--- src/rtl/branch_update_ctrl.sv ---
// -----------------------------------------------------------------------------
// branch_update_ctrl
//
// Owns the branch predictor's single table write port. Resolved-branch
// updates from MEM are buffered in a small FIFO and drained one per cycle
// whenever the port is free. An invalidation request (fence.i / context
// switch) flushes the FIFO and walks every table index, clearing it.
//
// Optional feature macro: BRANCH_UPDATE_STATS_EN
//   defined   : drop_cnt counts updates lost to a full FIFO (saturating).
//   undefined : drop_cnt is tied to 0.
//
// Ports
//   clk            clock
//   nrst           synchronous active-low reset
//   mem_branch     resolved branch/jump valid in MEM
//   mem_pc         PC of the resolved instruction
//   mem_taken      resolved direction
//   mem_target_res resolved target
//   inv_req        one-cycle request for a full table invalidate
//   wr_busy        predictor write port unavailable this cycle
//   wr_en          table write strobe
//   wr_idx         table index to write
//   wr_clear       write resets the entry (strong not-taken, target 0)
//   wr_taken       direction for the counter update (0 when clearing)
//   wr_target      target to store (0 when clearing)
//   inv_busy       walk in progress; fetch must predict not-taken
//   inv_done       one-cycle pulse when the walk completes
//   fifo_full      update FIFO full
//   drop_cnt       dropped-update count
// -----------------------------------------------------------------------------
module branch_update_ctrl #(
   parameter int BTB_BITS       = 5,
   parameter int UPD_DEPTH_BITS = 2
) (
   input  logic                clk,
   input  logic                nrst,
   input  logic                mem_branch,
   input  logic [31:0]         mem_pc,
   input  logic                mem_taken,
   input  logic [31:0]         mem_target_res,
   input  logic                inv_req,
   input  logic                wr_busy,
   output logic                wr_en,
   output logic [BTB_BITS-1:0] wr_idx,
   output logic                wr_clear,
   output logic                wr_taken,
   output logic [31:0]         wr_target,
   output logic                inv_busy,
   output logic                inv_done,
   output logic                fifo_full,
   output logic [15:0]         drop_cnt
);

   localparam int DEPTH = 1 << UPD_DEPTH_BITS;
   localparam logic [BTB_BITS-1:0] LAST_IDX = '1;

   typedef enum logic {IDLE, CLEAR} state_e;

   typedef struct packed {
      logic [BTB_BITS-1:0] idx;
      logic                taken;
      logic [31:0]         target;
   } upd_t;

   state_e                state_q, state_d;
   logic [BTB_BITS-1:0]   walk_q, walk_d;
   logic                  done_q, done_d;
   // One extra pointer bit distinguishes full (MSBs differ) from empty.
   logic [UPD_DEPTH_BITS:0] wptr_q, wptr_d, rptr_q, rptr_d;
   upd_t                  fifo_q [DEPTH];

   logic fifo_empty;
   logic pop;
   logic push;
   upd_t head;

   // Only the index bits of the PC reach the table.
   logic unused_pc;
   assign unused_pc = ^{mem_pc[31:BTB_BITS+2], mem_pc[1:0]};

   assign fifo_empty = (wptr_q == rptr_q);
   assign fifo_full  = (wptr_q[UPD_DEPTH_BITS] != rptr_q[UPD_DEPTH_BITS]) &&
                       (wptr_q[UPD_DEPTH_BITS-1:0] == rptr_q[UPD_DEPTH_BITS-1:0]);
   assign head       = fifo_q[rptr_q[UPD_DEPTH_BITS-1:0]];
   assign pop        = (state_q == IDLE) && !fifo_empty && !wr_busy;
   assign inv_done   = done_q;

   // NOTE: every signal written here gets a default first so no latch is inferred.
   always_comb begin
      state_d   = state_q;
      walk_d    = walk_q;
      wptr_d    = wptr_q;
      rptr_d    = rptr_q;
      done_d    = 1'b0;
      push      = 1'b0;
      wr_en     = 1'b0;
      wr_idx    = '0;
      wr_clear  = 1'b0;
      wr_taken  = 1'b0;
      wr_target = '0;
      inv_busy  = 1'b0;

      unique case (state_q)
         IDLE: begin
            wr_en = pop;
            if (pop) begin
               wr_idx    = head.idx;
               wr_taken  = head.taken;
               wr_target = head.target;
            end
            if (inv_req) begin
               // Queued updates describe the old context; throw them away,
               // along with any branch arriving this cycle.
               state_d = CLEAR;
               walk_d  = '0;
               wptr_d  = '0;
               rptr_d  = '0;
            end else begin
               if (pop) rptr_d = rptr_q + 1'b1;
               // A full FIFO still accepts a push when the head leaves this cycle.
               if (mem_branch && (!fifo_full || pop)) begin
                  push   = 1'b1;
                  wptr_d = wptr_q + 1'b1;
               end
            end
         end

         CLEAR: begin
            inv_busy = 1'b1;
            wr_clear = 1'b1;
            wr_en    = !wr_busy;
            wr_idx   = walk_q;
            if (inv_req) begin
               walk_d = '0;
            end else if (!wr_busy) begin
               if (walk_q == LAST_IDX) begin
                  state_d = IDLE;
                  walk_d  = '0;
                  done_d  = 1'b1;
               end else begin
                  walk_d = walk_q + 1'b1;
               end
            end
         end

         default: state_d = IDLE;
      endcase
   end

   // NOTE: sequential state uses non-blocking assignments so every register
   // samples pre-edge values regardless of block ordering.
   always_ff @(posedge clk) begin
      if (!nrst) begin
         state_q <= IDLE;
         walk_q  <= '0;
         done_q  <= 1'b0;
         wptr_q  <= '0;
         rptr_q  <= '0;
      end else begin
         state_q <= state_d;
         walk_q  <= walk_d;
         done_q  <= done_d;
         wptr_q  <= wptr_d;
         rptr_q  <= rptr_d;
      end
   end

   // NOTE: FIFO storage is not reset; the pointers alone define which
   // entries are valid, so resetting the array would only cost flops.
   always_ff @(posedge clk) begin
      if (push) begin
         fifo_q[wptr_q[UPD_DEPTH_BITS-1:0]] <= '{idx:    mem_pc[BTB_BITS+1:2],
                                                taken:  mem_taken,
                                                target: mem_target_res};
      end
   end

`ifdef BRANCH_UPDATE_STATS_EN
   logic        drop;
   logic [15:0] drop_cnt_q;

   // A drop is a push refused by a full FIFO; branches discarded by an
   // invalidate or during the walk are not drops.
   assign drop = (state_q == IDLE) && !inv_req && mem_branch && fifo_full && !pop;

   always_ff @(posedge clk) begin
      if (!nrst) begin
         drop_cnt_q <= '0;
      end else if (drop && (drop_cnt_q != 16'hFFFF)) begin
         drop_cnt_q <= drop_cnt_q + 16'd1;
      end
   end

   assign drop_cnt = drop_cnt_q;
`else
   assign drop_cnt = '0;
`endif

endmodule

--- config.mk ---
export PLATFORM = asap7
export DESIGN_NAME = branch_update_ctrl
export DESIGN_NICKNAME = d
export VERILOG_FILES = /design/src/rtl/branch_update_ctrl.sv
export SDC_FILE = /design/constraint.sdc
export NUM_CORES = 1
export LEC_CHECK = 0
export ABC_CLOCK_PERIOD_IN_PS = 330
export BUFFER_PORTS_ARGS = -buffer_cell BUFx4_ASAP7_75t_R
export CAP_MARGIN = 20
export CORE_ASPECT_RATIO = 2
export CORE_MARGIN = 1
export CORE_UTILIZATION = 35
export CORNER = BC
export CTS_BUF_LIST = BUFx4_ASAP7_75t_R BUFx8_ASAP7_75t_R BUFx16f_ASAP7_75t_R
export CTS_CLUSTER_DIAMETER = 50
export CTS_CLUSTER_SIZE = 10
export DETAILED_ROUTE_END_ITERATION = 8
export HOLD_SLACK_MARGIN = 5.0
export MAX_ROUTING_LAYER = M5
export SETUP_SLACK_MARGIN = 20.0
export SYNTH_ARGS = -nofsm -noshare
export SYNTH_HDL_FRONTEND = slang
export SYNTH_SLANG_ARGS = --single-unit
--- constraint.sdc ---
# times in ps, capacitances in fF
create_clock -name clk -period 330 [get_ports clk]
set_input_delay 66 -clock clk [delete_from_list [all_inputs] [get_ports clk]]
set_output_delay 66 -clock clk [all_outputs]
set_load 10 [all_outputs]
==> run metrics, run 1 <==
status=finished, final reports clean; family with the most delay on the worst path=compound AO/OA/AOI/OAI gates; Arrival @ worst endpoint=around 240 ps; CP Launch Type=register; Overflow after GRT=0; Area growth syn-to-layout=18.36%; Initial Util=35.40%; most used cell, CP=BUFx6f; RSZ-0062 raised after global routing=yes; Iter 0 DRT Violations=175; Crit path largest cell delay=51 ps; hold_buf cts=0; CORE AREA=roughly 340 um^2; sequential fraction of design power=a little over two fifths; fraction of layout cells with a size suffix above 1=approximately two fifths; CP required=approximately 260 ps; switch share=between 20% and 30%; sequential area share after synthesis=between 40% and 50%; Area contributors post-synth=DFFHQNx1 (41%), OA21x2 (16%), OR3x1 (11%), OA211x2 (7.2%), INVx1 (6.2%); Crit path buffers/inverters=3; VDD IR max=approximately 0.005 V; top-area cell type share of the netlist area=between 40% and 50%; IO Count=around 130; crit-path cells=BUFx6f > BUFx12f > NAND2x1 > OA211x2 > AO21x1 > AO32x1 > BUFx6f; Slew @ Worst Pin=roughly 110 ps; Pint=between 0.0015 and 0.002 W; Cell Area, Synth=119.4 um^2; Nets=between 1,000 and 1,500; Mapped Avg Cell Area=0.1197 um^2; final hold violations=0; Row Count=between 90 and 100; Finished Layout Cells=between 1,000 and 1,500; commonest non-fill, non-tap cells in the layout=OA21x2 (190), INVx1 (168), DFFHQNx1 (161), OR3x1 (152), OA211x2 (74); vias in the first global route=approximately 7,800; gate count of the mapped netlist=between 900 and 1,000; area leader, netlist=DFFHQNx1; CTS Buf Count=17; vias per inst=6.807; Leakage=~100 nW; H-tree Lvls=4; Placement Cell Area=approximately 130 um^2; root buffer cell=BUFx8; Max Fclk=approximately 3300 MHz; Inst Count DP=roughly 1,200; Die Wd=15.06 um; Die Y=between 20 and 30 um; # diodes=0; final non-filler cell area=141.4 um^2; Crit Path Class=register to output port; clk sinks=roughly 170; CTS tree=built; routed len/inst=2.243 um; final wirelength=2829 um; NetSw=~0.0006 W; I/O Buffers=85; largest net degree at the start of global routing=77; Crit-path slowest cell=DFFHQNx3; Max Slew Vio Count=0; Worst-Skew Late Latency=approximately 60 ps; Pwr Density=17,550 mW/mm^2; final setup fails=0; post-route ant nets=0; number of synthesized register bits=about 170; DRC=0; final period utilization=between 90% and 100%; max-cap check violation count=0; drt pass-1 iters=4; clock buffer depth=2; Setup Skew=between 5 and 6 ps; first-pass GRT wire length=about 4200 um; combinational group share of total power=between 10% and 20%; Final TNS setup=0 ps; crit path max fanout=8; clock power share=between 30% and 40%; Via Count=roughly 8,600; Critical Path Sink Type=output port; GPL Wtd Cong=about 0.55; post-synth cell types=27; Ys Warns=1; Slew HR=65.84%; min Tclk post-route=between 300 and 400 ps; clock transition at the registers of the reported paths=around 11 ps; commonest non-fill, non-tap cell in the layout=OA21x2; die footprint=about 420 um^2; Global Route Usage Sum=between 10 and 15%; post-detail-place hpwl=approximately 1600 um; min-delay worst type=primary input to register
[registers in the layout (all words and copies together), names as in the netlist, named ones only]
register,cells
walk_q,5
state_q,1
rptr_q,3
wptr_q,3
fifo_q,152
inv_done,1
[through the flow]
| stage | setup slack, ps | utilization (%) | total power, W | hold WS, ps |
|---|---|---|---|---|
| 3_3_place_gp | 36.98 | 38.32 | 0.001519 | 45.99 |
| 5_1_grt | 16.80 | 41.90 | 0.002543 | 21.05 |
| 4_1_cts | 17.17 | 40.95 | 0.002487 | 23.64 |
| 3_5_place_dp | 37.02 | 38.32 | 0.001521 | 45.78 |
| 2_1_floorplan | 73.50 | - | 0.001461 | 45.14 |
| 6_report | 24.27 | 41.90 | 0.002480 | 24.19 |
[area by class of cell]
class                           count  area [um^2]
Clock buffer                       27        7.421
Clock inverter                      3       0.2187
Fill cell                        1716        196.0
Inverter                          169        7.407
Multi-Input combinational cell    560        55.56
Sequential cell                   167        48.80
Tap cell                          192        5.599
Tie cell                           16       0.6998
Timing Repair Buffer              127        15.64
[worst paths after layout]
check	slack, ps	depth (start not counted)	end	startpoint
hold reg to reg	46	2	fifo_q[2][13]	fifo_q[2][13]
setup / recovery	24	7	wr_idx[0]	register
hold / removal	24	2	fifo_q[0][35]	mem_pc[4]
setup reg to reg	60	6	fifo_q[2][20]	wptr_q[1]
[synthesized netlist by cell type (all sizes together)]
| master | number |
|---|---|
| AND2 | 5 |
| AND3 | 6 |
| AND4 | 2 |
| AO21 | 17 |
| AO31 | 1 |
| AO32 | 5 |
| AOI21 | 2 |
| BUF | 101 |
| DFFHQN | 167 |
| INV | 169 |
| NAND2 | 73 |
| NOR2 | 10 |
| OA21 | 190 |
| OA211 | 74 |
| OA31 | 1 |
| OAI21 | 3 |
| OR3 | 153 |
| OR4 | 6 |
| OR5 | 4 |
| TIELO | 1 |
| XNOR2 | 5 |
| XOR2 | 3 |
[power by group through the flow]
stage,clock network [W],registers [W],logic (W)
after detailed placement,0,0.00108,0.000437
after floorplan,0,0.00108,0.000384
final,0.000972,0.00106,0.000447
after global routing,0.00101,0.00107,0.000468
after CTS,0.000981,0.00106,0.000443
after global placement,0,0.00108,0.000436
[per-layer routing]
metal  track usage, %  vias up  part of all wire (%)  routed length [um]
M1                  -     3402                     -                   -
M2              16.69     4727                    38                1071
M3              16.88      386                    52                1477
M4              2.122       69                   7.4                 209
M5              2.418        0                   2.5                  70
M6                  -        0                     0                   0
M7                  -        -                     0                   0
[cells by family (layout without fill, tap and decap cells)]
group	count (synthesis)	in the layout	share of synthesized area (%)
compound gates	293	293	26.07
xor+xnor	8	8	1.074
simple gates	259	259	19.27
buf+inv	270	326	12.78
other cells	1	16	0.03663
flops	167	167	40.78
[worst reg2reg max path, stage delays in order (launching register included)]
cell	delay [ps]
DFFHQNx2	44
BUFx3	21
XNOR2x2	24
AND4x2	53
NOR2x1	42
BUFx6f	29
OA21x2	51
[what timing repair did]
action / in CTS / in global routing
gates cloned: 0 / 6
pin swaps: 1 / 14
setup endpoints to repair: 39 / 36
gates resized for setup: 18 / 53
setup buffers: 9 / 5
Power figures use the tool's default switching activity.
==> run 2, diff against run 1 <==
--- a/config.mk
+++ b/config.mk
@@ -18,7 +18,7 @@
 export DETAILED_ROUTE_END_ITERATION = 8
 export HOLD_SLACK_MARGIN = 5.0
 export MAX_ROUTING_LAYER = M5
-export SETUP_SLACK_MARGIN = 20.0
+export SETUP_SLACK_MARGIN = 40.0
 export SYNTH_ARGS = -nofsm -noshare
 export SYNTH_HDL_FRONTEND = slang
 export SYNTH_SLANG_ARGS = --single-unit
==> run metrics, run 2 (synthesized netlist as in run 1, its figures left out) <==
status=finished, final reports clean; clk sinks=167 (unchanged); Crit Path Class=register to output port; worst setup path end=wr_target[24]; IO Count=129 (unchanged); worst slack, placed=37.02 ps (unchanged); die footprint=423.5 um^2 (unchanged); Leakage=109.6 nW (+6.5%); commonest non-fill, non-tap cell in the layout=OA21x2; CORE AREA=337.3 um^2 (unchanged); Filler Cell Count=1,706 (-0.58%); reg-to-reg startpoint=wptr_q[1]; post-detail-place hpwl=1587 um (unchanged); DRC=0 (unchanged); Die Y=28.12 um (unchanged); Via Count=8,715 (+1.5%); Nets=1,135 (+0.62%); RSZ-0062 raised after global routing=yes; vias in the first global route=8,001 (+2.1%); max FFs per register=152 (unchanged); Finished Layout Cells=1,268 (+0.56%); Arrival @ worst endpoint=258 ps (+18 ps); min-delay worst type=primary input to register; I/O Buffers=85 (unchanged); Reg2Reg Setup Slack=61 ps (about the same); max-cap check violation count=0 (unchanged); clock buffer depth=2 (unchanged); Worst-Skew Late Latency=60 ps (about the same); Inst Count DP=1,211 (unchanged); Pwr Density=17,270 mW/mm^2 (-1.6%); final non-filler cell area=144.8 um^2 (+2.4%); crit-path cells=BUFx6f > BUFx16f > OA211x2 > OA21x2 > BUFx4f; Max Fclk=3088 MHz (-5.6%); H-tree Lvls=4 (unchanged); Overflow after GRT=0 (unchanged); Area growth syn-to-layout=21.24%; drt pass-1 iters=4 (unchanged); commonest non-fill, non-tap cells in the layout=OA21x2 (190), INVx1 (168), DFFHQNx1 (161), OR3x1 (152), OA211x2 (74); VDD IR max=0.005009 V (+0.57%); Reg-to-Reg End=fifo_q[3][14]; Slew HR=66.54% (+0.70 points); min Tclk post-route=323.8 ps (+18.11 ps); final worst slack=6.163 ps (-18.11 ps); Setup Skew=5.118 ps (+0.09059 ps); largest net degree at the start of global routing=49 (-36%); clock transition at the registers of the reported paths=11 ps (about the same); GPL Wtd Cong=0.5511 (unchanged); CP required=264 ps (about the same); routed len/inst=2.273 um (+1.3%); final setup fails=0 (unchanged); CTS Buf Count=17 (unchanged); Initial Util=35.40% (unchanged); hold_buf cts=0 (unchanged); vias per inst=6.873 (+0.97%); post-route ant nets=0 (unchanged); final period utilization=98.13% (+5.5 points); final wirelength=2882 um (+1.9%); CP Launch Type=register; r2r worst-path depth=7 (+1); first-pass GRT wire length=4341 um (+4.5%); Max Slew Vio Count=0 (unchanged); Crit-path slowest cell=DFFHQNx3; fraction of layout cells with a size suffix above 1=43.77% (+1.9 points); Iter 0 DRT Violations=181 (+3.4%); Slew @ Worst Pin=107.1 ps (-2.234 ps); # diodes=0 (unchanged); root buffer cell=BUFx8; Row Count=96 (unchanged); Placement Cell Area=129.3 um^2 (unchanged); Die Wd=15.06 um (unchanged); CTS tree=built; Critical Path Sink Type=output port; hold_ws=24.19 ps (+0.002200 ps); Global Route Usage Sum=10.77% (+0.53 points); Final TNS setup=0 ps (unchanged); crit path max fanout=48 (+40); final hold violations=0 (unchanged); Crit path largest cell delay=53 ps (+2 ps)
[run 2: changes by cell type in the layout (fill, tap and decap cells not counted), sizes merged]
| cell | previous run | this run |
|---|---|---|
| BUF | 154 | 161 |
[run 2: routing by layer]
layer  vias to the layer above  share of wire (%)  wire length (um)  global-route usage [%]
M6                           0                  0                 0                       -
M5                           0                2.5                73                   2.475
M1                        3416                  -                 -                       -
M7                           -                  0                 0                       -
M4                          70                7.7               222                   2.150
M2                        4809                 37              1077                   17.45
M3                         420                 52              1508                   17.95
[run 2: area by class of cell]
cell class	count	area, um^2	area share [%]
Clock buffer	27	7.421	5.125
Tap cell	192	5.599	3.867
Multi-Input combinational cell	560	56.50	39.02
Timing Repair Buffer	134	18.15	12.54
Sequential cell	167	48.80	33.70
Clock inverter	3	0.2187	0.1510
Inverter	169	7.407	5.115
Tie cell	16	0.6998	0.4833
[run 2: where the power goes]
group / total, W / internal, W / switching (W)
Clock: 0.000973 / 0.000637 / 0.000336
Sequential: 0.00107 / 0.000984 / 0.0000865
Combinational: 0.000458 / 0.000270 / 0.000187
[run 2: through the flow]
step                      total power, W  utilization [%]
after floorplan                 0.001461                -
after global placement          0.001519            38.32
after detailed placement        0.001521            38.32
after CTS                       0.002498            42.42
after global routing            0.002563            42.92
final                           0.002501            42.92
[run 2: timing repair]
action                                  CTS  global route
setup buffers                            15             0
resized for setup                       106            18
pin swaps                                14            19
gates cloned                             10             2
endpoints found under the setup margin   39            39
[run 2: worst max-delay path, delay by kind of cell (launching register included)]
kind / cells / cell delay [ps]
compound gates: 2 / 59
flops: 1 / 53
buf+inv: 3 / 56
[run 2: how the worst min path moves through the flow]
stage	from	to	slack (ps)	cells past startpoint
after floorplan	fifo_q[2][0]	fifo_q[2][0]	45	2
after global placement	fifo_q[2][17]	fifo_q[2][17]	46	2
after detailed placement	fifo_q[3][30]	fifo_q[3][30]	46	2
after CTS	nrst	state_q	24	2
after global routing	mem_pc[3]	fifo_q[0][34]	21	2
final	mem_pc[4]	fifo_q[0][35]	24	2
==> run 3, diff against run 2 <==
--- a/config.mk
+++ b/config.mk
@@ -10,7 +10,7 @@
 export CAP_MARGIN = 20
 export CORE_ASPECT_RATIO = 2
 export CORE_MARGIN = 1
-export CORE_UTILIZATION = 35
+export CORE_UTILIZATION = 45
 export CORNER = BC
 export CTS_BUF_LIST = BUFx4_ASAP7_75t_R BUFx8_ASAP7_75t_R BUFx16f_ASAP7_75t_R
 export CTS_CLUSTER_DIAMETER = 50
@@ -18,6 +18,7 @@
 export DETAILED_ROUTE_END_ITERATION = 8
 export HOLD_SLACK_MARGIN = 5.0
 export MAX_ROUTING_LAYER = M5
+export PLACE_DENSITY = 0.67
 export SETUP_SLACK_MARGIN = 40.0
 export SYNTH_ARGS = -nofsm -noshare
 export SYNTH_HDL_FRONTEND = slang
==> run metrics, run 3 (synthesized netlist as in run 1, its figures left out) <==
WP depth=6 (+1); final hold violations=0 (unchanged); Inst Count DP=1,194 (-1.4%); Slew HR=53.97% (-13 points); Overflow after GRT=0 (unchanged); Global Route Usage Sum=11.96% (+1.2 points); commonest non-fill, non-tap cell in the layout=OA21x2; final wirelength=2537 um (-12%); Crit path buffers/inverters=3 (unchanged); Max Slew Vio Count=0 (unchanged); fraction of layout cells with a size suffix above 1=41.88% (-1.9 points); Worst-Skew Late Latency=61 ps (about the same); Hold EP=state_q; CTS tree=built; final setup fails=0 (unchanged); Nets=1,129 (-0.53%); Row Count=85 (-11%); WL M2=1002 um (-7.0%); post-route ant nets=0 (unchanged); crit-path cells=BUFx6f > BUFx12f > NAND2x1 > OA211x2 > OA21x2 > BUFx4; clock buffer depth=2 (unchanged); M4 wire len=211 um (-5.0%); CORE AREA=262.7 um^2 (-22%); GPL Wtd Cong=0.5421 (-1.6%); Reg-to-Reg End=fifo_q[3][10]; family with the most delay on the worst path=buffers and inverters; drt pass-1 iters=3 (-1); routed len/inst=2.043 um (-10%); clock transition at the registers of the reported paths=10 ps (about the same); I/O Buffers=85 (unchanged); Initial Util=45.46% (+10 points); vias in the first global route=7,756 (-3.1%); H-tree Lvls=4 (unchanged); CP Launch Type=register; IO Count=129 (unchanged); die footprint=338.5 um^2 (-20%); first-pass GRT wire length=3907 um (-10%); Via Count=8,590 (-1.4%); Finished Layout Cells=1,242 (-2.1%); vias per inst=6.916 (+0.63%); Crit Path Class=register to output port; status=finished, final reports clean; Pwr Density=17,120 mW/mm^2 (-0.89%); # diodes=0 (unchanged); hold path depth=2 (unchanged); Area growth syn-to-layout=17.68%; DRC=0 (unchanged); worst hold start=nrst; RSZ-0062 raised after global routing=yes; Die Y=25.04 um (-11%); max-cap check violation count=0 (unchanged); max FFs per register=152 (unchanged); clk sinks=167 (unchanged); crit path max fanout=24 (-50%); Arrival @ worst endpoint=240 ps (-18 ps); root buffer cell=BUFx8; min Tclk post-route=305.9 ps (-17.98 ps); min-delay worst type=primary input to register; Crit-path slowest cell=DFFHQNx3; Die Wd=13.52 um (-10%); Setup Skew=7.705 ps (+2.588 ps); Reg2Reg Setup Slack=49 ps (-12 ps); Crit path largest cell delay=56 ps (+3 ps); final period utilization=92.68% (-5.4 points); VDD IR max=0.006178 V (+23%); reg-to-reg startpoint=wptr_q[0]; Final TNS setup=0 ps (unchanged); Slew @ Worst Pin=147.3 ps (+40.24 ps); largest net degree at the start of global routing=83 (+69%); commonest non-fill, non-tap cells in the layout=OA21x2 (190), INVx1 (168), DFFHQNx1 (162), OR3x1 (152), OA211x2 (74); Leakage=102.5 nW (-6.5%); Critical Path Sink Type=output port; r2r worst-path depth=6 (-1); Iter 0 DRT Violations=194 (+7.2%); Max Fclk=3270 MHz (+5.9%); CTS Buf Count=17 (unchanged); CP required=264 ps (about the same); post-detail-place hpwl=1552 um (-2.2%); M3 routed WL=1266 um (-16%); final core utilization=53.49% (+11 points)
[run 3: changes by cell type in the layout (fill, tap and decap cells not counted), moves of 2 or more]
cell and delta:
BUFx6f -9, INVx2 +5, NAND2x1 +17, NAND2x2 -17, BUFx4f +2, BUFx16f -8
BUFx4 +5, BUFx8 +2
[run 3: worst max-delay path by stage]
stage	end	slack, ps
floorplan	wr_target[10]	73
global placement	wr_target[20]	31
detailed placement	wr_target[20]	31
CTS	wr_target[9]	29
global route	wr_target[8]	18
finish	wr_target[9]	24
[run 3: through the flow]
stage	hold WS [ps]	cell area, um^2	total power, W	setup WS [ps]
detailed placement	45.92	129.0	0.001520	30.87
finish	26.33	140.5	0.002406	24.14
global placement	45.84	129.0	0.001516	31.02
floorplan	45.14	120.1	0.001461	73.50
CTS	25.74	138.9	0.002410	28.86
global route	22.41	140.5	0.002464	17.65
[run 3: routing by layer]
| layer | part of all wire [%] | vias up | track usage [%] |
|---|---|---|---|
| M3 | 50 | 434 | 18.84 |
| M5 | 2.2 | 0 | 2.521 |
| M1 | - | 3406 | - |
| M4 | 8.3 | 52 | 2.560 |
| M7 | 0 | - | - |
| M6 | 0 | 0 | - |
| M2 | 39 | 4698 | 20.75 |
[run 3: layout make-up]
type                       instances  area (um^2)
tie                               16       0.6998
clock buffer                      24        6.605
fill                            1338        122.2
tap                              170        4.957
sequential                       167        48.78
inverter                         169        7.407
multi-input combinational        560        55.51
clock inverter                     8       0.4811
timing repair buffer             128        16.10
[run 3: report_power, final]
part | leakage (nW) | internal [W] | switching [W]
clock network | 6.81 | 0.000571 | 0.000324
registers | 26.6 | 0.000984 | 0.0000782
logic | 69.1 | 0.000262 | 0.000186
[run 3: repair_timing]
action | 4_1_cts | 5_1_grt
hold buffers | 0 | 0
setup buffers | 11 | 2
cloned | 0 | 3
gates resized for setup | 48 | 42
setup endpoints to repair | 39 | 39
pin swaps | 2 | 2
